File: src/rtl/apb_arb_pkg.sv
`default_nettype none
// +--------------------------------------------------------------------+
// | apb_arb_pkg                                                        |
// | Shared types and helpers for the APB master arbiter.               |
// | Rev 1.0 - initial release                                          |
// +--------------------------------------------------------------------+
package apb_arb_pkg;

   // Sequencer states: waiting for a request, APB setup phase, APB access phase.
   typedef enum logic [1:0] {
      IDLE   = 2'd0,
      SETUP  = 2'd1,
      ACCESS = 2'd2
   } arb_state_t;

   // Width of a counter that must hold values 0..t, never narrower than 1 bit.
   function automatic int cnt_width(input int t);
      return (t < 1) ? 1 : $clog2(t + 1);
   endfunction

endpackage : apb_arb_pkg
`default_nettype wire

File: src/rtl/apb_rr_pick.sv
`default_nettype none
// +--------------------------------------------------------------------+
// | apb_rr_pick                                                        |
// | Combinational round-robin picker: first requester above last_grant |
// | (with wrap-around) wins.                                           |
// | Rev 1.0 - initial release                                          |
// +--------------------------------------------------------------------+
module apb_rr_pick #(
   parameter int  NUM_REQ = 4,
   localparam int IDX_W   = $clog2(NUM_REQ)
) (
   input  logic [NUM_REQ-1:0] req,
   input  logic [IDX_W-1:0]   last_grant,
   output logic [NUM_REQ-1:0] gnt_onehot,
   output logic [IDX_W-1:0]   gnt_idx,
   output logic               any
);

   int               cand;
   logic [IDX_W-1:0] cand_idx;

   // Scan from last_grant+1 upward; the previous winner is visited last.
   always_comb begin
      gnt_onehot = '0;
      gnt_idx    = '0;
      any        = 1'b0;
      cand       = 0;
      cand_idx   = '0;
      for (int off = 1; off <= NUM_REQ; off++) begin
         cand = int'(last_grant) + off;
         if (cand >= NUM_REQ) begin
            cand = cand - NUM_REQ;
         end
         cand_idx = IDX_W'(cand);
         if (!any && req[cand_idx]) begin
            any        = 1'b1;
            gnt_idx    = cand_idx;
            gnt_onehot = NUM_REQ'(1) << cand_idx;
         end
      end
   end

endmodule : apb_rr_pick
`default_nettype wire

File: src/rtl/apb_master_arb.sv
`default_nettype none
// +--------------------------------------------------------------------+
// | apb_master_arb                                                     |
// | Round-robin arbiter in front of a single APB master port, with     |
// | PREADY timeout and one-cycle response pulse per transfer.          |
// | Rev 1.0 - initial release                                          |
// +--------------------------------------------------------------------+
module apb_master_arb
   import apb_arb_pkg::*;
#(
   parameter int NUM_REQ        = 4,
   parameter int APB_ADDR_WIDTH = 16,
   parameter int APB_DATA_WIDTH = 32,
   parameter int TIMEOUT_CYCLES = 16
) (
   input  logic                               PCLK,
   input  logic                               PRESETn,
   input  logic [NUM_REQ-1:0]                 req_valid,
   input  logic [NUM_REQ-1:0]                 req_write,
   input  logic [NUM_REQ*APB_ADDR_WIDTH-1:0]  req_addr,
   input  logic [NUM_REQ*APB_DATA_WIDTH-1:0]  req_wdata,
   output logic [NUM_REQ-1:0]                 req_ready,
   output logic [NUM_REQ-1:0]                 rsp_valid,
   output logic [APB_DATA_WIDTH-1:0]          rsp_rdata,
   output logic                               rsp_err,
   output logic [APB_ADDR_WIDTH-1:0]          PADDR,
   output logic                               PWRITE,
   output logic [APB_DATA_WIDTH-1:0]          PWDATA,
   output logic                               PSEL,
   output logic                               PENABLE,
   input  logic                               PREADY,
   input  logic [APB_DATA_WIDTH-1:0]          PRDATA,
   input  logic                               PSLVERR
);

   localparam int IDX_W = $clog2(NUM_REQ);
   localparam int CNT_W = cnt_width(TIMEOUT_CYCLES);

   arb_state_t           state;
   logic [IDX_W-1:0]     last_grant;   // also the owner of the transfer in flight
   logic [CNT_W-1:0]     wait_cnt;

   logic [NUM_REQ-1:0]   pick_onehot;
   logic [IDX_W-1:0]     pick_idx;
   logic                 pick_any;
   logic                 timed_out;

   apb_rr_pick #(
      .NUM_REQ    (NUM_REQ)
   ) u_pick (
      .req        (req_valid),
      .last_grant (last_grant),
      .gnt_onehot (pick_onehot),
      .gnt_idx    (pick_idx),
      .any        (pick_any)
   );

   // A grant is only offered while the bus is free.
   always_comb begin
      req_ready = '0;
      if (state == IDLE && pick_any) begin
         req_ready = pick_onehot;
      end
   end

   // Timeout fires when the counter has reached the limit and the slave is still stalling.
   always_comb begin
      timed_out = 1'b0;
      if (TIMEOUT_CYCLES != 0 && wait_cnt == CNT_W'(TIMEOUT_CYCLES)) begin
         timed_out = 1'b1;
      end
   end

   // Sequencer: grant, APB setup/access phases and registered response pulse.
   always_ff @(posedge PCLK or negedge PRESETn) begin
      if (!PRESETn) begin
         state      <= IDLE;
         last_grant <= IDX_W'(NUM_REQ - 1);
         wait_cnt   <= '0;
         PADDR      <= '0;
         PWRITE     <= 1'b0;
         PWDATA     <= '0;
         PSEL       <= 1'b0;
         PENABLE    <= 1'b0;
         rsp_valid  <= '0;
         rsp_rdata  <= '0;
         rsp_err    <= 1'b0;
      end else begin
         rsp_valid <= '0;
         rsp_rdata <= '0;
         rsp_err   <= 1'b0;
         case (state)
            IDLE: begin
               if (pick_any) begin
                  PADDR      <= req_addr[int'(pick_idx)*APB_ADDR_WIDTH +: APB_ADDR_WIDTH];
                  PWDATA     <= req_wdata[int'(pick_idx)*APB_DATA_WIDTH +: APB_DATA_WIDTH];
                  PWRITE     <= req_write[pick_idx];
                  last_grant <= pick_idx;
                  PSEL       <= 1'b1;
                  state      <= SETUP;
               end
            end
            SETUP: begin
               PENABLE  <= 1'b1;
               wait_cnt <= '0;
               state    <= ACCESS;
            end
            ACCESS: begin
               if (PREADY) begin
                  rsp_valid <= NUM_REQ'(1) << last_grant;
                  rsp_rdata <= PWRITE ? '0 : PRDATA;
                  rsp_err   <= PSLVERR;
                  PSEL      <= 1'b0;
                  PENABLE   <= 1'b0;
                  state     <= IDLE;
               end else if (timed_out) begin
                  // Abandon the bus; the slave gets no further PREADY wait.
                  rsp_valid <= NUM_REQ'(1) << last_grant;
                  rsp_err   <= 1'b1;
                  PSEL      <= 1'b0;
                  PENABLE   <= 1'b0;
                  state     <= IDLE;
               end else begin
                  wait_cnt <= wait_cnt + 1'b1;
               end
            end
            default: begin
               PSEL    <= 1'b0;
               PENABLE <= 1'b0;
               state   <= IDLE;
            end
         endcase
      end
   end

endmodule : apb_master_arb
`default_nettype wire
File: config.mk
export PLATFORM = asap7
export DESIGN_NAME = apb_master_arb
export DESIGN_NICKNAME = d
export VERILOG_FILES = /design/src/rtl/apb_arb_pkg.sv /design/src/rtl/apb_rr_pick.sv /design/src/rtl/apb_master_arb.sv
export SDC_FILE = /design/constraint.sdc
export NUM_CORES = 1
export LEC_CHECK = 0
export BUFFER_PORTS_ARGS = -buffer_cell BUFx2_ASAP7_75t_R
export CAP_MARGIN = 20
export CORE_MARGIN = 1.2
export CORE_UTILIZATION = 40
export CORNER = BC
export CTS_BUF_LIST = BUFx4_ASAP7_75t_R BUFx8_ASAP7_75t_R
export DETAILED_ROUTE_END_ITERATION = 12
export PLACE_DENSITY = 0.71
export SKIP_CTS_REPAIR_TIMING = 1
export SYNTH_ARGS = -nofsm -noshare
export SYNTH_HDL_FRONTEND = slang
export SYNTH_SLANG_ARGS = --single-unit
File: constraint.sdc
# times in ps, capacitances in fF
create_clock -name PCLK -period 468 [get_ports PCLK]
set_input_delay 46.8 -clock PCLK [delete_from_list [all_inputs] [get_ports PCLK]]
set_output_delay 46.8 -clock PCLK [all_outputs]
set_load 10 [all_outputs]
File: asap7_excerpts/config.mk
# Excerpt of asap7/config.mk
# The design's config.mk overrides what is set with ?=.
export DONT_USE_CELLS          = *x1p*_ASAP7* *xp*_ASAP7*
export DONT_USE_CELLS          += SDF* ICG*
export PLACE_DENSITY ?= 0.60
export MIN_ROUTING_LAYER       ?= M2
export MIN_CLK_ROUTING_LAYER   ?= M4
export MAX_ROUTING_LAYER       ?= M7
File: asap7_excerpts/tech.lef
# Excerpt of asap7/lef/asap7_tech_1x_201209.lef
LAYER M1
  TYPE ROUTING ;
  DIRECTION VERTICAL ;
  PITCH 0.036 ;
  WIDTH 0.018 ;
END M1
LAYER M2
  TYPE ROUTING ;
  DIRECTION HORIZONTAL ;
  WIDTH 0.018 ;
  PITCH 0.045 0.036 ;
END M2
LAYER M3
  TYPE ROUTING ;
  DIRECTION VERTICAL ;
  PITCH 0.036 ;
  WIDTH 0.018 ;
END M3
LAYER M4
  TYPE ROUTING ;
  DIRECTION HORIZONTAL ;
  PITCH 0.048 ;
  WIDTH 0.024 ;
END M4
LAYER M5
  TYPE ROUTING ;
  DIRECTION VERTICAL ;
  PITCH 0.048 ;
  WIDTH 0.024 ;
END M5
LAYER M6
  TYPE ROUTING ;
  DIRECTION HORIZONTAL ;
  PITCH 0.064 ;
  WIDTH 0.032 ;
END M6
LAYER M7
  TYPE ROUTING ;
  DIRECTION VERTICAL ;
  PITCH 0.064 ;
  WIDTH 0.032 ;
  TYPE ROUTING ;
  DIRECTION VERTICAL ;
END M7
# Excerpt of asap7/lef/asap7sc7p5t_28_R_1x_220121a.lef
SITE asap7sc7p5t
  CLASS CORE ;
  SIZE 0.054 BY 0.270 ;
END asap7sc7p5t
File: asap7_excerpts/setRC.tcl
# Excerpt of asap7/setRC.tcl
# kohm/um and fF/um, for estimates until the routed wires are extracted.
set_layer_rc -layer M2 -resistance 4.62311E-02 -capacitance 1.84542E-01
set_layer_rc -layer M3 -resistance 3.63251E-02 -capacitance 1.53955E-01
set_layer_rc -layer M4 -resistance 2.03083E-02 -capacitance 1.89434E-01
set_layer_rc -layer M5 -resistance 1.93005E-02 -capacitance 1.71593E-01
set_layer_rc -layer M6 -resistance 1.18619E-02 -capacitance 1.76146E-01
set_layer_rc -layer M7 -resistance 1.25311E-02 -capacitance 1.47030E-01
set_wire_rc -signal -resistance 3.23151E-02 -capacitance 1.73323E-01
set_wire_rc -clock -resistance 5.13971E-02 -capacitance 1.44549E-01
File: asap7_excerpts/cells.lib
/* An excerpt, not the whole library; the values are those that the flow read. Cells: for some kinds
   of gate, the type with the most total area after synthesis of the first run. It also covers part
   of the worst setup path after layout of the first run. Delay tables are given for some arcs of
   that path, cut to the rows and columns near its slews and loads. Where several tables fit an
   arc's edges, the slowest sets its delay; tables that set no delay on this path are left out.
   Further tables are examples, with their first few index points only. Units and nominal
   conditions, the same in each file, are given once. Other cells, attributes and tables are
   omitted. */
/* asap7/lib/NLDM/asap7sc7p5t_AO_RVT_FF_nldm_211120.lib.gz */
library (asap7sc7p5t_AO_RVT_FF_nldm_211120) {
  delay_model : table_lookup;
  capacitive_load_unit (1,ff);
  leakage_power_unit : "1pW";
  time_unit : "1ps";
  voltage_unit : "1V";
  nom_temperature : 0;
  nom_voltage : 0.77;
  operating_conditions (PVT_0P77V_0C) {
    process : 1;
    temperature : 0;
    voltage : 0.77;
  }
  lu_table_template (delay_template_7x7_x1) {
    variable_1 : input_net_transition;
    variable_2 : total_output_net_capacitance;
  }
  cell (AO21x1_ASAP7_75t_R) {
    area : 0.08748;
    leakage_power () {
      value : 82.0151;
    }
    pin (Y) {
      direction : output;
      function : "(A1 * A2) + (B)";
      timing () {
        related_pin : "B";
        timing_sense : positive_unate;
        timing_type : combinational;
        when : "(!A1 * A2)";
        cell_fall (delay_template_7x7_x1) {
          index_1 ("40, 80");
          index_2 ("5.76, 11.52, 23.04");
          values ( \
            "34.5734, 48.0512, 74.688", \
            "39.769, 53.2913, 80.0352" \
          );
        }
      }
    }
    pin (A1) {
      direction : input;
      capacitance : 0.620008;
    }
    pin (A2) {
      direction : input;
      capacitance : 0.634173;
    }
    pin (B) {
      direction : input;
      capacitance : 0.634463;
    }
  }
  cell (AO221x1_ASAP7_75t_R) {
    area : 0.1458;
    pin (Y) {
      direction : output;
      function : "(A1 * A2) + (B1 * B2) + (C)";
      timing () {
        related_pin : "A2";
        timing_sense : positive_unate;
        timing_type : combinational;
        when : "(A1 * !B1 * !B2 * !C)";
        cell_rise (delay_template_7x7_x1) {
          index_1 ("80, 160, 320");
          index_2 ("0.72, 1.44");
          values ( \
            "31.0109, 33.6694", \
            "38.1722, 40.9782", \
            "47.968, 51.0539" \
          );
        }
      }
    }
    pin (A1) {
      direction : input;
      capacitance : 0.524398;
    }
    pin (A2) {
      direction : input;
      capacitance : 0.490212;
    }
    pin (B1) {
      direction : input;
      capacitance : 0.570435;
    }
    pin (B2) {
      direction : input;
      capacitance : 0.537586;
    }
    pin (C) {
      direction : input;
      capacitance : 0.534412;
    }
  }
}
/* asap7/lib/NLDM/asap7sc7p5t_INVBUF_RVT_FF_nldm_220122.lib.gz */
library (asap7sc7p5t_INVBUF_RVT_FF_nldm_211120) {
  lu_table_template (delay_template_7x7_x1) {
    variable_1 : input_net_transition;
    variable_2 : total_output_net_capacitance;
  }
  cell (BUFx6f_ASAP7_75t_R) {
    area : 0.1458;
    pin (Y) {
      direction : output;
      function : "A";
      timing () {
        related_pin : "A";
        timing_sense : positive_unate;
        timing_type : combinational;
        cell_rise (delay_template_7x7_x1) {
          index_1 ("80, 160, 320");
          index_2 ("23.04, 46.08");
          values ( \
            "33.6601, 44.03", \
            "39.6278, 50.11", \
            "46.8083, 57.3144" \
          );
        }
      }
    }
    pin (A) {
      direction : input;
      capacitance : 1.33316;
    }
  }
  cell (INVx1_ASAP7_75t_R) {
    area : 0.04374;
    leakage_power () {
      value : 32.6162;
    }
    pin (Y) {
      direction : output;
      function : "!A";
      timing () {
        related_pin : "A";
        timing_sense : negative_unate;
        timing_type : combinational;
        cell_fall (delay_template_7x7_x1) {
          index_1 ("40, 80");
          index_2 ("2.88, 5.76, 11.52");
          values ( \
            "18.6943, 27.2499, 40.9069", \
            "24.021, 35.6269, 53.035" \
          );
        }
      }
    }
    pin (A) {
      direction : input;
      capacitance : 0.683716;
    }
  }
}
/* asap7/lib/NLDM/asap7sc7p5t_OA_RVT_FF_nldm_211120.lib.gz */
library (asap7sc7p5t_OA_RVT_FF_nldm_211120) {
  lu_table_template (delay_template_7x7_x1) {
    variable_1 : input_net_transition;
    variable_2 : total_output_net_capacitance;
  }
  cell (OA211x2_ASAP7_75t_R) {
    area : 0.11664;
    leakage_power () {
      value : 109.87;
    }
    pin (Y) {
      direction : output;
      function : "(A1 * B * C) + (A2 * B * C)";
      timing () {
        related_pin : "C";
        timing_sense : positive_unate;
        timing_type : combinational;
        when : "(A1 * !A2 * B)";
        cell_rise (delay_template_7x7_x1) {
          index_1 ("10, 20, 40");
          index_2 ("1.44, 2.88, 5.76");
          values ( \
            "20.9652, 23.8461, 28.6242", \
            "22.3236, 25.1895, 29.9572", \
            "24.4322, 27.3578, 32.189" \
          );
        }
      }
    }
    pin (A1) {
      direction : input;
      capacitance : 0.541166;
    }
    pin (A2) {
      direction : input;
      capacitance : 0.570419;
    }
    pin (B) {
      direction : input;
      capacitance : 0.437017;
    }
    pin (C) {
      direction : input;
      capacitance : 0.447261;
    }
  }
}
/* asap7/lib/NLDM/asap7sc7p5t_SIMPLE_RVT_FF_nldm_211120.lib.gz */
library (asap7sc7p5t_SIMPLE_RVT_FF_nldm_250407) {
  lu_table_template (delay_template_7x7) {
    variable_1 : input_net_transition;
    variable_2 : total_output_net_capacitance;
  }
  cell (AND2x2_ASAP7_75t_R) {
    area : 0.08748;
    cell_leakage_power : 91.3895;
    leakage_power () {
      value : 91.3895;
    }
    pin (Y) {
      direction : output;
      function : "(A * B)";
    }
    pin (A) {
      direction : input;
      capacitance : 0.565527;
    }
    pin (B) {
      direction : input;
      capacitance : 0.577011;
    }
  }
  cell (NAND2x2_ASAP7_75t_R) {
    area : 0.1458;
    pin (Y) {
      direction : output;
      function : "(!A) + (!B)";
      timing () {
        related_pin : "A";
        timing_sense : negative_unate;
        timing_type : combinational;
        cell_rise (delay_template_7x7) {
          index_1 ("10, 20, 40");
          index_2 ("23.04, 46.08");
          values ( \
            "38.3531, 68.8662", \
            "41.8539, 72.3806", \
            "48.88, 79.4439" \
          );
        }
      }
    }
    pin (A) {
      direction : input;
      capacitance : 2.09909;
    }
    pin (B) {
      direction : input;
      capacitance : 2.22176;
    }
  }
}
/* asap7/lib/NLDM/asap7sc7p5t_SEQ_RVT_FF_nldm_220123.lib */
library (asap7sc7p5t_SEQ_RVT_FF_nldm_220123) {
  lu_table_template (delay_template_7x7) {
    variable_1 : input_net_transition;
    variable_2 : total_output_net_capacitance;
  }
  power_lut_template (passive_power_template_7x1) {
    variable_1 : input_transition_time;
  }
  cell (DFFASRHQNx1_ASAP7_75t_R) {
    area : 0.37908;
    leakage_power () {
      value : 190.671;
    }
    pin (QN) {
      direction : output;
      function : "IQN";
      timing () {
        related_pin : "CLK";
        timing_sense : non_unate;
        timing_type : rising_edge;
        cell_rise (delay_template_7x7) {
          index_1 ("10, 20, 40, 80");
          index_2 ("5.76, 11.52");
          values ( \
            "57.5094, 74.0094", \
            "60.2201, 76.7139", \
            "64.1477, 80.6348", \
            "69.2883, 85.7843" \
          );
        }
      }
    }
    pin (CLK) {
      direction : input;
      capacitance : 0.503152;
      internal_power () {
        when : "(!D * !RESETN * !SETN * !QN)";
        rise_power (passive_power_template_7x1) {
          index_1 ("5, 10");
          values ( \
            "0.3345, 0.32966" \
          );
        }
      }
    }
    pin (D) {
      direction : input;
      capacitance : 0.623429;
    }
    pin (RESETN) {
      direction : input;
      capacitance : 0.802909;
    }
    pin (SETN) {
      direction : input;
      capacitance : 1.16446;
    }
    ff (IQN,IQNN) {
      clear : "!SETN";
      clocked_on : "CLK";
      next_state : "!D";
      preset : "!RESETN";
    }
  }
}
# [Word-level counts from Yosys, hierarchy flattened]
# Index checks and enable logic that the tools add are counted.
[classes] add_sub_neg=9 n_lt_le_gt_ge=9 eq_ne=7 shifts=7 mux=49 bitwise_logic=2 reduce_logical=14
[op_table] operator="$shiftx 128x8->32" count=1
[op_table] operator="$mux 32" count=3
[op_table] operator="$shiftx 64x7->16" count=1
[op_table] operator="$mux 4" count=8
[op_table] operator="$mux 2" count=11
[op_table] operator="$shl 1x2->4 const A" count=5
[op_table] operator="$mux 1" count=16
[op_table] operator="$lt 2x3->1 const B" count=5
[op_table] operator="$bmux 1 s2" count=5
[op_table] operator="$mux 5" count=2
[op_table] operator="$pmux 5 s2" count=1
[op_table] operator="$ge 3x3->1 const B" count=3
[op_table] operator="$sub 2x1->2 const B" count=4
[op_table] operator="$add 2x2->3 const B" count=2
[op_table] operator="$ne 2x2->1 const B" count=3
[op_table] operator="$pmux 1 s3" count=2
[op_table] operator="$pmux 2 s3" count=1
[op_table] operator="$reduce_and 2->1" count=3
[op_table] operator="$reduce_and 3->1" count=2
[op_table] operator="$add 5x1->5 const B" count=1
[op_table] operator="$eq 5x5->1 const B" count=1
[op_table] operator="$add 2x3->4 const B" count=1
[op_table] operator="$ge 4x3->1 const B" count=1
[op_table] operator="$logic_and 1x1->1" count=4
[op_table] operator="8 further kinds" count=11
[totals] ff_bits=97 output_inout_bits=92 word_cells=108

# [Depth between registers and ports, before layout]
# Gate-level depths: netlist of the first run.
[logic_depth] ltp_word=17 depth_mapped=10 depth_no_buf=7

# [Modules after synthesis]
# From an unflattened synthesis of the first run, not the netlist that was laid out.
[hier_totals] hier_cells=753 hier_area_um2=91.431
[by_module_without_submodules] mod="apb_master_arb" instances=1 cells_each=720 area_per_inst_um2=88.151 seq_area_each_um2=36.771
[by_module_without_submodules] mod="apb_rr_pick" instances=1 cells_each=33 area_per_inst_um2=3.280 seq_area_each_um2=0.000

# [Worst setup path after synthesis of the first run]
# OpenSTA, ideal clock, no wires.
[synth_path] kind="input port to output port" start="input port req_valid[1]" end="output port req_ready[2]" t_arrival_ps=176.1 slack_ps=245.1 stages=7 path_buffers=2 cell_sequence="BUFx6f > OR2x2 > OA21x2 > BUFx6f > NAND2x2 > INVx4 > AND4x1"
[synth_between] elab_chain_cells=14
[synth_lines] item="start: declaration" line="apb_master_arb.sv:18" source="input logic [NUM_REQ-1:0] req_valid,"
[synth_lines] item="$bmux 1 s2" line="apb_rr_pick.sv:35" source="if (!any && req[cand_idx]) begin"
[synth_lines] item="$mux 1 (not written as such)" line="apb_rr_pick.sv:35"
[synth_lines] item="$mux 1" line="apb_rr_pick.sv:35"
[synth_lines] item="$logic_not 1->1" line="apb_rr_pick.sv:35"
[synth_lines] item="$logic_and 1x1->1" line="apb_rr_pick.sv:35"
[synth_lines] item="$mux 1" line="apb_rr_pick.sv:35"
[synth_lines] item="$logic_not 1->1" line="apb_rr_pick.sv:35"
[synth_lines] item="$logic_and 1x1->1" line="apb_rr_pick.sv:35"
[synth_lines] item="$mux 1" line="apb_rr_pick.sv:35"
[synth_lines] item="$logic_not 1->1" line="apb_rr_pick.sv:35"
[synth_lines] item="$logic_and 1x1->1" line="apb_rr_pick.sv:35"
[synth_lines] item="$mux 1" line="apb_rr_pick.sv:35"
[synth_lines] item="$logic_and 1x1->1" line="apb_master_arb.sv:61" source="if (state == IDLE && pick_any) begin"
[synth_lines] item="$mux 4 *" line="apb_master_arb.sv:61"
[synth_lines] item="end: declaration" line="apb_master_arb.sv:22" source="output logic [NUM_REQ-1:0] req_ready,"
# Every way passes the cells marked *; elsewhere a longest branch is shown, timed or not. The select of a mux whose other input is x is not followed.

# [Worst setup path in the final report of the first run]
[layout_path] start="register last_grant[1]" end="register PADDR[10]"
[layout_between] elab_chain_cells=16
[layout_lines] item="start: declaration" line="apb_master_arb.sv:40" source="logic [IDX_W-1:0] last_grant;"
[layout_lines] item="start signal: assignment" line="apb_master_arb.sv:78" source="last_grant <= IDX_W'(NUM_REQ - 1);"
[layout_lines] item="start signal: assignment" line="apb_master_arb.sv:98" source="last_grant <= pick_idx;"
[layout_lines] item="$add 2x1->3" line="apb_rr_pick.sv:30" source="cand = int'(last_grant) + off;"
[layout_lines] item="$ge 3x3->1 or $sub 2x1->2 (tied branches)" line="apb_rr_pick.sv:31, apb_rr_pick.sv:32"
[layout_lines] item="$mux 2" line="apb_rr_pick.sv:31" source="if (cand >= NUM_REQ) begin"
[layout_lines] item="$bmux 1 s2" line="apb_rr_pick.sv:35"
[layout_lines] item="$mux 1 (not written as such)" line="apb_rr_pick.sv:35"
[layout_lines] item="$mux 1" line="apb_rr_pick.sv:35"
[layout_lines] item="$logic_not 1->1" line="apb_rr_pick.sv:35"
[layout_lines] item="$logic_and 1x1->1" line="apb_rr_pick.sv:35"
[layout_lines] item="$mux 1" line="apb_rr_pick.sv:35"
[layout_lines] item="$logic_not 1->1" line="apb_rr_pick.sv:35"
[layout_lines] item="$logic_and 1x1->1" line="apb_rr_pick.sv:35"
[layout_lines] item="$mux 1" line="apb_rr_pick.sv:35"
[layout_lines] item="$logic_not 1->1" line="apb_rr_pick.sv:35"
[layout_lines] item="$logic_and 1x1->1" line="apb_rr_pick.sv:35"
[layout_lines] item="$mux 2 or $mux 1 (tied branches)" line="apb_rr_pick.sv:35"
[layout_lines] item="$shiftx 64x7->16 or $reduce_and 2->1 (tied branches)"
[layout_lines] item="end signal: assignment" line="apb_master_arb.sv:95" source="PADDR <= req_addr[int'(pick_idx)*APB_ADDR_WIDTH +: APB_ADDR_WIDTH];"
[layout_lines] item="end: declaration" line="apb_master_arb.sv:26" source="output logic [APB_ADDR_WIDTH-1:0] PADDR,"
# Parallel ways exist; a longest one is shown, timed or not. The select of a mux whose other input is x is not followed.
# A chain may end at the register's enable or synchronous reset.

# [Cells and area after synthesis of the first run, for the excerpt's cell types]
[synth_cells_by_type] cell="DFFASRHQNx1" count=97 area_um2=36.771
[synth_cells_by_type] cell="AND2x2" count=133 area_um2=11.635
[synth_cells_by_type] cell="AO21x1" count=110 area_um2=9.623
[synth_cells_by_type] cell="AO221x1" count=50 area_um2=7.290
[synth_cells_by_type] cell="OA211x2" count=51 area_um2=5.949
[synth_cells_by_type] cell="INVx1" count=101 area_um2=4.418
[synth_cells_by_type] cell="BUFx6f" count=10 area_um2=1.458
[synth_cells_by_type] cell="NAND2x2" count=2 area_um2=0.292
[synth_cells_by_type] cell="types not in the excerpt (22)" count=101 area_um2=9.142
[synth_cells_by_type] cell="all cells" count=655 area_um2=86.576

# [Cell delays on the worst setup path of the routed design of the first run]
# With extracted wires. A load is pins plus wire; the timer also models wire resistance, so a delay can differ from the table's value at that load.
[layout_path_start] kind="flip-flop to flip-flop" launch_clock_arrival_ps=50.3
[layout_path_arcs] cell="DFFASRHQNx1" arc="CLK -> QN" edge_in_out="rise -> rise" input_wire_delay_ps=0.0 input_transition_ps=23.5 load_cap_fF=10.43 cell_delay_ps=73.6 t_out_ps=123.9
[layout_path_arcs] cell="INVx1" arc="A -> Y" edge_in_out="rise -> fall" input_wire_delay_ps=0.8 input_transition_ps=73.5 load_cap_fF=5.49 cell_delay_ps=33.1 t_out_ps=157.8
[layout_path_arcs] cell="AO21x1" arc="B -> Y" edge_in_out="fall -> fall" input_wire_delay_ps=0.2 input_transition_ps=43.8 load_cap_fF=6.22 cell_delay_ps=35.8 t_out_ps=193.8
[layout_path_arcs] cell="NAND2x2" arc="A -> Y" edge_in_out="fall -> rise" input_wire_delay_ps=0.5 input_transition_ps=35.3 load_cap_fF=36.47 cell_delay_ps=59.0 t_out_ps=253.3
[layout_path_arcs] cell="BUFx6f" arc="A -> Y" edge_in_out="rise -> rise" input_wire_delay_ps=17.4 input_transition_ps=135.1 load_cap_fF=33.68 cell_delay_ps=32.6 t_out_ps=303.3
[layout_path_arcs] cell="AO221x1" arc="A2 -> Y" edge_in_out="rise -> rise" input_wire_delay_ps=28.6 input_transition_ps=95.6 load_cap_fF=0.50 cell_delay_ps=31.6 t_out_ps=363.4
[layout_path_arcs] cell="OA211x2" arc="C -> Y" edge_in_out="rise -> rise" input_wire_delay_ps=0.0 input_transition_ps=10.6 load_cap_fF=0.68 cell_delay_ps=19.5 t_out_ps=383.0
[layout_path_end] t_arrival_ps=383.0 required_ps=505.6 slack_ps=122.6

==> results of run 1 <==
routing by layer:
layer / vias to the layer above / wire (um) / share of wire
M5: 0 / 218 / 0.084
M4: 186 / 423 / 0.16
M2: 3878 / 920 / 0.35
M3: 702 / 1040 / 0.40
M6: 0 / 0 / 0
M7: - / 0 / 0
M1: 2894 / - / -
logic make-up after synthesis:
kind of cell,after synthesis
AO/OA/AOI/OAI,230
AND/OR/NAND/NOR,170
buffers and inverters,157
flip-flops,97
other,1
sequential cells by signal, summed over array words and instances (netlist names):
name        flops
PADDR          16
state           2
wait_cnt        5
rsp_valid       4
PWRITE          1
PENABLE         1
last_grant      2
rsp_err         1
PSEL            1
rsp_rdata      32
PWDATA         32
power by group through the flow:
stage,clock [mW],combinational (mW),sequential [mW]
after floorplan,0,1.16,0.469
after global placement,0,1.32,0.496
after detailed placement,0,1.32,0.497
after CTS,0.184,1.32,0.488
after global routing,0.193,1.37,0.494
final,0.181,1.32,0.487
layout by cell type (no fill, tap or decap):
cell type,count
NOR2x1,4
CKINVDCx6p67,1
OA22x2,1
BUFx3,3
OR3x2,1
OR2x2,2
AND2x4,1
OAI21x1,4
OR4x1,2
AND4x1,3
AO32x1,2
NAND2x1,7
BUFx6f,2
OR5x1,1
INVx3,1
AO211x2,1
INVx1,101
OA21x2,8
OA211x2,51
CKINVDCx5p33,1
BUFx4,9
AO221x1,50
AND2x2,133
INVx5,3
AOI21x1,3
DFFASRHQNx1,97
TIEHIx1,97
INVx4,2
OR3x1,3
OR2x6,1
AND3x1,9
BUFx2,327
NAND2x2,3
AO21x1,110
critical path: stages (launching register included):
cell and delay [ps]:
DFFASRHQNx1 74, INVx1 33, AO21x1 36, NAND2x2 59
BUFx6f 33, AO221x1 32, OA211x2 20
final cells by class:
| class | instances | share of cell area |
|---|---|---|
| Clock buffer | 9 | 0.00795 |
| Clock inverter | 7 | 0.00985 |
| Inverter | 102 | 0.0390 |
| Multi-Input combinational cell | 400 | 0.350 |
| Sequential cell | 97 | 0.318 |
| Tap cell | 106 | 0.0268 |
| Tie cell | 97 | 0.0367 |
| Timing Repair Buffer | 332 | 0.211 |
path summary, 6_finish.rpt:
check | start | endpoint | cells past startpoint
max | last_grant[1] | PADDR[10] | 6
min | PRDATA[22] | rsp_rdata[22] | 2
max reg2reg | last_grant[1] | PADDR[10] | 6
min reg2reg | wait_cnt[4] | wait_cnt[4] | 1
max in group asynchronous | PRESETn | PADDR[1] | 2
min in group asynchronous | PRESETn | rsp_rdata[21] | 1
metrics by stage:
| stage | hold WS (ps) | cells | instance area, um^2 | power (mW) |
|---|---|---|---|---|
| global route | 1.08 | 1150 | 115 | 2.06 |
| CTS | 3.18 | 1150 | 115 | 1.99 |
| detailed placement | 45.4 | 1134 | 113 | 1.82 |
| global placement | 45.3 | 1134 | 113 | 1.81 |
| finish | 5.14 | 1150 | 115 | 1.99 |
| floorplan | 21.0 | 751 | 90.8 | 1.63 |
==> reports/summary.txt, run 1 <==
grt ovf - 0
Cell Area, Synth - 86.6 um^2
Setup WS pre-CTS - 162 ps
Startpoint Class - register
footprint of the multi-input gates - 40.4 um^2
Unique masters post-synth - 30
Die W - 17.1 um
CTS H-tree lvls - 3
P_int - 1.02 mW
Worst EP required - 506 ps
drt drc - 0
DP Wirelength - 1.95 mm
M3 usage - 0.176
Synth top area share - 0.425
Slew headroom - 0.324
cell taking the most area after synthesis - DFFASRHQNx1
Hold Path Class - input port to register
Reg clk slew, reported paths - 24 ps
largest family of logic cells by synthesized area - compound AO/OA/AOI/OAI gates
combinational fraction of design power - 0.664
FILL cells - 1171
Final Critical Period - 345 ps
Core Area - 209 um^2
FF/Latch Area - 36.8 um^2
f_max - 2.90 GHz
R2R setup slack - 123 ps
GR M4 Demand/Resource - 0.0581
Via Count - 7660
# IOs - 328
Crit Path Max Fanout - 50
Setup-failing EPs final - 0
max cap viols - 0
nets - 1275
Final Hold Viols - 0
clock latency on the worst-skew pair - 51 ps
busiest grt layer - M2
Post-synth top cells - AND2x2, AO21x1, INVx1, DFFASRHQNx1, OA211x2
Synthesis Warnings - 1
VDD IR max - 0.00543 V
synth top area cells - DFFASRHQNx1, AND2x2, AO21x1
share of layout cells above drive strength 1 - 0.528
vias in the first global route - 7214
adder-cell area share of the yosys netlist - 0
Routed WL - 2.61 mm
Crit Path Class - register to register
die extent in y - 17.1 um
Final TNS setup - 0 ps
ANT cells - 0
# rows - 53
routability-driven placement congestion ratio - 0.556
RSZ-0062 raised after global routing - false
Syn Area/Cell - 0.132 um^2
Leakage - 57.6 nW
sw frac - 0.486
simple-gate share of the synthesized area - 0.176
CTS max path bufs - 2
post-synthesis xor/xnor area fraction - 0
status - finished, final reports clean
final core utilization - 0.551
Compound-Gate Fraction of Synth Area - 0.290
first-pass iteration count of the detailed router - 4
drt initial violations - 231
fin worst setup slack - 123 ps
clock skew - 4.25 ps
P_sw - 0.965 mW
global-route wire length before repair - 3.97 mm
antenna viol nets, final - 0
port bufs - 327
sequential fraction of design power - 0.245
CTS Root Cell - BUFx4
TritonCTS Buffers - 9
CTS tree - done
Overall Global Routing Usage - 0.105
synthesized instance count - 655
cell with the most instances after synthesis - AND2x2
largest net degree at the start of global routing - 65
power share of the clock group - 0.091
vias per cell - 6.66
PwrDens - 17200 nW/um^2
Synth Flop Type - DFFASRHQNx1
Starting Density - 0.413
synthesis-stage register bit count - 97
Synth async-reset ratio - 1.00
clk sinks - 97
drt wl/cell - 2.27 um
Slew @ Worst Pin - 216 ps
grt M2 use - 0.236
worst path arrival time - 383 ps
crit share post-route - 0.738
Final Max Slew Viols - 0
endpoint class of the critical path - register
die area - 293 um^2
area grow syn2layout - 33.4%
sequential fraction of the synthesis area - 0.425
Note: power is estimated with default switching activity, not from simulation.
==> run 2: changes to the inputs <==
clock period = 354 ps   (was 468 ps; I/O delays follow)
==> run 2 against run 1 <==
  * Core utilization grew 1.5 points
  * First-iteration DRC count shrank 17%
  * Wire length grew 3.9%
  * Fmax grew 16%
  * Flip-flop and latch count is the same
  * Sequential power grew 29%
  * Sequential share of layout area shrank 0.84 points
  * Critical path type unchanged
==> reports/summary.txt, run 2 (synthesis gave the netlist of run 1 again) <==
FILL cells - 1163
final cell count without fillers - 1186
Leakage - 59.4 nW
VDD IR max - 0.00693 V
Via Count - 8000
DP Wirelength - 1.99 mm
antenna viol nets, final - 0
Crit Path Max Fanout - 50
Final Hold Viols - 0
# IOs - 328
Slew @ Worst Pin - 162 ps
port bufs - 327
clk sinks - 97
nets - 1311
drt initial violations - 191
critical path, cell by cell - INVx1, OA21x2, OAI21x1, NAND2x2, AO221x1, OA211x2
area grow syn2layout - 37.0%
Overall Global Routing Usage - 0.106
clock skew - 3.98 ps
Setup WS pre-CTS - 77.3 ps
die area - 293 um^2
worst path arrival time - 334 ps
Final TNS setup - 0 ps
RSZ-0062 raised after global routing - false
biggest regs - PWDATA (32), rsp_rdata (32), PADDR (16)
Setup-failing EPs final - 0
Reg clk slew, reported paths - 27 ps
Die W - 17.1 um
placed cell area - 114 um^2
commonest non-fill, non-tap cell in the layout - BUFx2
Fin Hold WS - 4.08 ps
share of layout cells above drive strength 1 - 0.544
ANT cells - 0
Hold Path Class - input port to register
f_max - 3.37 GHz
vias per cell - 6.75
grt ovf - 0
PwrDens - 22400 nW/um^2
CTS H-tree lvls - 3
TritonCTS Buffers - 9
crit share post-route - 0.838
Core Area - 209 um^2
CTS max path bufs - 2
Final Max Slew Viols - 0
Worst EP required - 391 ps
largest net degree at the start of global routing - 52
Slew headroom - 0.494
most frequent cells in the layout - BUFx2, AND2x2, AO21x1
Final Critical Period - 297 ps
fin worst setup slack - 57.5 ps
slowest stage delay, CP - 72 ps
global-route wire length before repair - 4.00 mm
CTS tree - done
vias in the first global route - 7276
# rows - 53
Crit Path Class - register to register
endpoint class of the critical path - register
routability-driven placement congestion ratio - 0.552
max cap viols - 0
Startpoint Class - register
die extent in y - 17.1 um
Final Cell Area - 119 um^2
clock latency on the worst-skew pair - 51 ps
drt drc - 0
Starting Density - 0.413
Routed WL - 2.71 mm
status - finished, final reports clean
slowest stage cell, crit path - DFFASRHQNx1
first-pass iteration count of the detailed router - 4
drt wl/cell - 2.28 um
CTS Root Cell - BUFx4
placed insts - 1137
-- run 2: critical path, delay by kind of cell, from the launching register on --
| family | cells | cell delay [ps] |
|---|---|---|
| flip-flops | 1 | 72 |
| AND/OR/NAND/NOR | 1 | 53 |
| AO/OA/AOI/OAI | 4 | 92 |
| buffers and inverters | 1 | 36 |
-- run 2: final cells by class --
cell class	instances	area, um^2	area share
Clock buffer	9	0.919	0.00774
Inverter	102	4.51	0.0380
Multi-Input combinational cell	400	40.4	0.341
Sequential cell	97	36.8	0.310
Clock inverter	7	1.60	0.0135
Timing Repair Buffer	368	27.1	0.228
Tap cell	106	3.09	0.0261
Tie cell	97	4.24	0.0358
-- run 2: metal layers --
metal	track usage	wire [um]
M3	0.179	1110
M5	0.0600	235
M6	0	0
M4	0.0556	418
M7	0	0
M2	0.237	943
-- run 2: worst paths after layout --
kind,start,end,slack (ps),cells after the start
max in group asynchronous,PRESETn,rsp_rdata[17],245,2
max,last_grant[1],PADDR[13],57,6
min,PRDATA[24],rsp_rdata[24],4,3
min in group asynchronous,PRESETn,rsp_rdata[27],10,1
max reg2reg,last_grant[1],PADDR[13],57,6
min reg2reg,wait_cnt[4],wait_cnt[4],46,1
-- run 2: through the flow --
stage                     power (mW)   util
after floorplan                 2.15      -
after global placement          2.40  0.543
after detailed placement        2.41  0.543
after CTS                       2.65  0.555
after global routing            2.74  0.566
final                           2.66  0.566
-- run 2: where the power goes --
part	internal, mW	switching (mW)
registers	0.565	0.0636
clock network	0.0813	0.170
logic	0.716	1.06
==> run 3: changes to the inputs <==
ABC_AREA = 1   (was unset)
clock period = 260 ps   (was 354 ps; I/O delays follow)
==> run 3 against run 2 <==
  * The flow now finishes with violations (setup timing)
  * Non-clock buffer count increased by 301
  * Via count increased by 33%
  * Register-to-register slack got worse by 88 ps
  * Critical path depth increased by 5
  * Die area increased by 19%
  * Setup slack got worse by 100 ps
  * Global-route usage decreased by 1.1 points
  * First-iteration DRC count decreased by 31%
  * Sequential share of layout area decreased by 9.5 points
  * Critical endpoint is now req_ready[0]
==> reports/summary.txt, run 3 <==
die area - 348 um^2
FF/Latch Area - 36.8 um^2
RSZ-0062 raised after global routing - true
global-route wire length before repair - 4.28 mm
WHS Path Cells - 5
Worst Hold Path EP - PWDATA[15]
Worst R2R Start - last_grant[0]
# rows - 59
# IOs - 328
Setup WS pre-CTS - -9.89 ps
Reg clk slew, reported paths - 27 ps
cells on worst reg2reg path - 13
clock latency on the worst-skew pair - 51 ps
most frequent cells in the layout - BUFx2, OAI21x1, INVx1
Overall Global Routing Usage - 0.0957
footprint of the multi-input gates - 57.8 um^2
crit share post-route - 1.17
endpoint class of the critical path - primary output
Final Max Slew Viols - 0
biggest regs - PWDATA (32), rsp_rdata (32), PADDR (16)
antenna viol nets, final - 0
cell with the most instances after synthesis - INVx1
drt wl/cell - 1.97 um
Fin Hold WS - 2.19 ps
Setup-failing EPs final - 53
Slew headroom - 0.517
fin worst setup slack - -43.3 ps
synth top area cells - DFFASRHQNx1, OAI21x1, AND2x2
vias per cell - 6.10
Syn Area/Cell - 0.117 um^2
Tot Pwr - 7.43 mW
synthesized instance count - 901
DP Wirelength - 2.28 mm
placed insts - 1433
worst path arrival time - 277 ps
Leakage - 93.7 nW
f_max - 3.30 GHz
nets - 1857
final core utilization - 0.663
Unique masters post-synth - 34
Startpoint Class - register
Via Count - 10.6k
Final TNS setup - -1348 ps
area grow syn2layout - 61.6%
synthesis-stage register bit count - 97
Worst EP required - 234 ps
CTS H-tree lvls - 3
final cell count without fillers - 1744
clk sinks - 97
vias in the first global route - 8574
die extent in y - 18.7 um
clock skew - 4.90 ps
placed cell area - 138 um^2
max cap viols - 0
Final Hold Viols - 0
CTS tree - done
TritonCTS Buffers - 9
worst flop-to-flop path endpoint - PWDATA[3]
Synth Flop Type - DFFASRHQNx1
Die W - 18.7 um
Core Area - 258 um^2
drt drc - 0
commonest non-fill, non-tap cell in the layout - BUFx2
CTS max path bufs - 2
drt initial violations - 132
Synth async-reset ratio - 1.00
Routed WL - 3.44 mm
Synthesis Warnings - 1
Crit Path Max Fanout - 5
largest net degree at the start of global routing - 51
cell taking the most area after synthesis - DFFASRHQNx1
PwrDens - 43500 nW/um^2
Synth top area share - 0.347
Slew @ Worst Pin - 155 ps
VDD IR max - 0.0162 V
Hold Path Class - input port to register
status - finished with violations
CTS Root Cell - BUFx4
sequential fraction of the synthesis area - 0.347
grt ovf - 0
FILL cells - 1147
first-pass iteration count of the detailed router - 4
ANT cells - 0
min-delay src - req_wdata[79]
R2R setup slack - -30 ps
Crit Path Class - register to primary output
routability-driven placement congestion ratio - 0.565
Post-synth top cells - INVx1, OAI21x1, AND2x2, DFFASRHQNx1, NOR2x1
Final Cell Area - 171 um^2
failing checks - setup timing
Final Critical Period - 303 ps
share of layout cells above drive strength 1 - 0.511
Starting Density - 0.410
port bufs - 327
Cell Area, Synth - 106 um^2
run 3: cell types whose count changed in the layout (fill, tap and decap cells not counted), moves of 30 or more:
cell / change
BUFx2: +212
AO21x1: -54
AND2x2: -60
AO221x1: -50
NOR2x1: +58
AND2x4: +35
OAI21x1: +201
BUFx3: +30
OA211x2: -50
INVx1: +102
BUFx6f: +36
run 3: worst max-delay path: stages, from the launching register on:
cell and delay [ps]:
DFFASRHQNx1 53, BUFx6f 20, BUFx6f 14, NAND2x2 9, OAI21x1 12, NAND2x1 15
NAND2x1 16, AND2x4 20, AO21x1 14, AO21x1 15, OA21x2 18, BUFx6f 16
run 3: power breakdown:
part	total, mW	internal (mW)	switching (mW)	leakage, nW
registers	0.907	0.777	0.129	10.6
clock network	0.358	0.115	0.243	1.45
logic	6.17	2.74	3.42	81.6
run 3: worst max path at each step:
stage                     slack, ps           from  cells after the start      endpoint
final                           -43  last_grant[0]                     11  req_ready[0]
after global placement           -5  last_grant[0]                     13      PADDR[2]
after CTS                       -64  last_grant[0]                     11  req_ready[0]
after floorplan                 0.2  last_grant[0]                     10  req_ready[0]
after global routing            -55  last_grant[0]                     11  req_ready[0]
after detailed placement        -10  last_grant[0]                     13    PWDATA[29]
run 3: cell families after synthesis:
group	synth area share
compound gates	0.295
xor+xnor	0.00303
other cells	0.000413
flops	0.347
buf+inv	0.136
simple gates	0.217
run 3: final cells by class:
| class | count | share of cell area |
|---|---|---|
| multi-input cells | 538 | 0.338 |
| tie cells | 97 | 0.0248 |
| repair buffers | 669 | 0.332 |
| clock buffers | 9 | 0.00537 |
| clock inverters | 7 | 0.0109 |
| flip-flops and latches | 97 | 0.215 |
| well taps | 118 | 0.0201 |
| inverters | 209 | 0.0543 |
run 3: routing by layer:
layer / GRT usage / up-vias / wire, um
M2: 0.209 / 5522 / 1090
M1: - / 4114 / -
M5: 0.0392 / 6 / 228
M3: 0.174 / 820 / 1620
M7: 0 / - / 0
M4: 0.0522 / 180 / 497
M6: 0 / 4 / 0
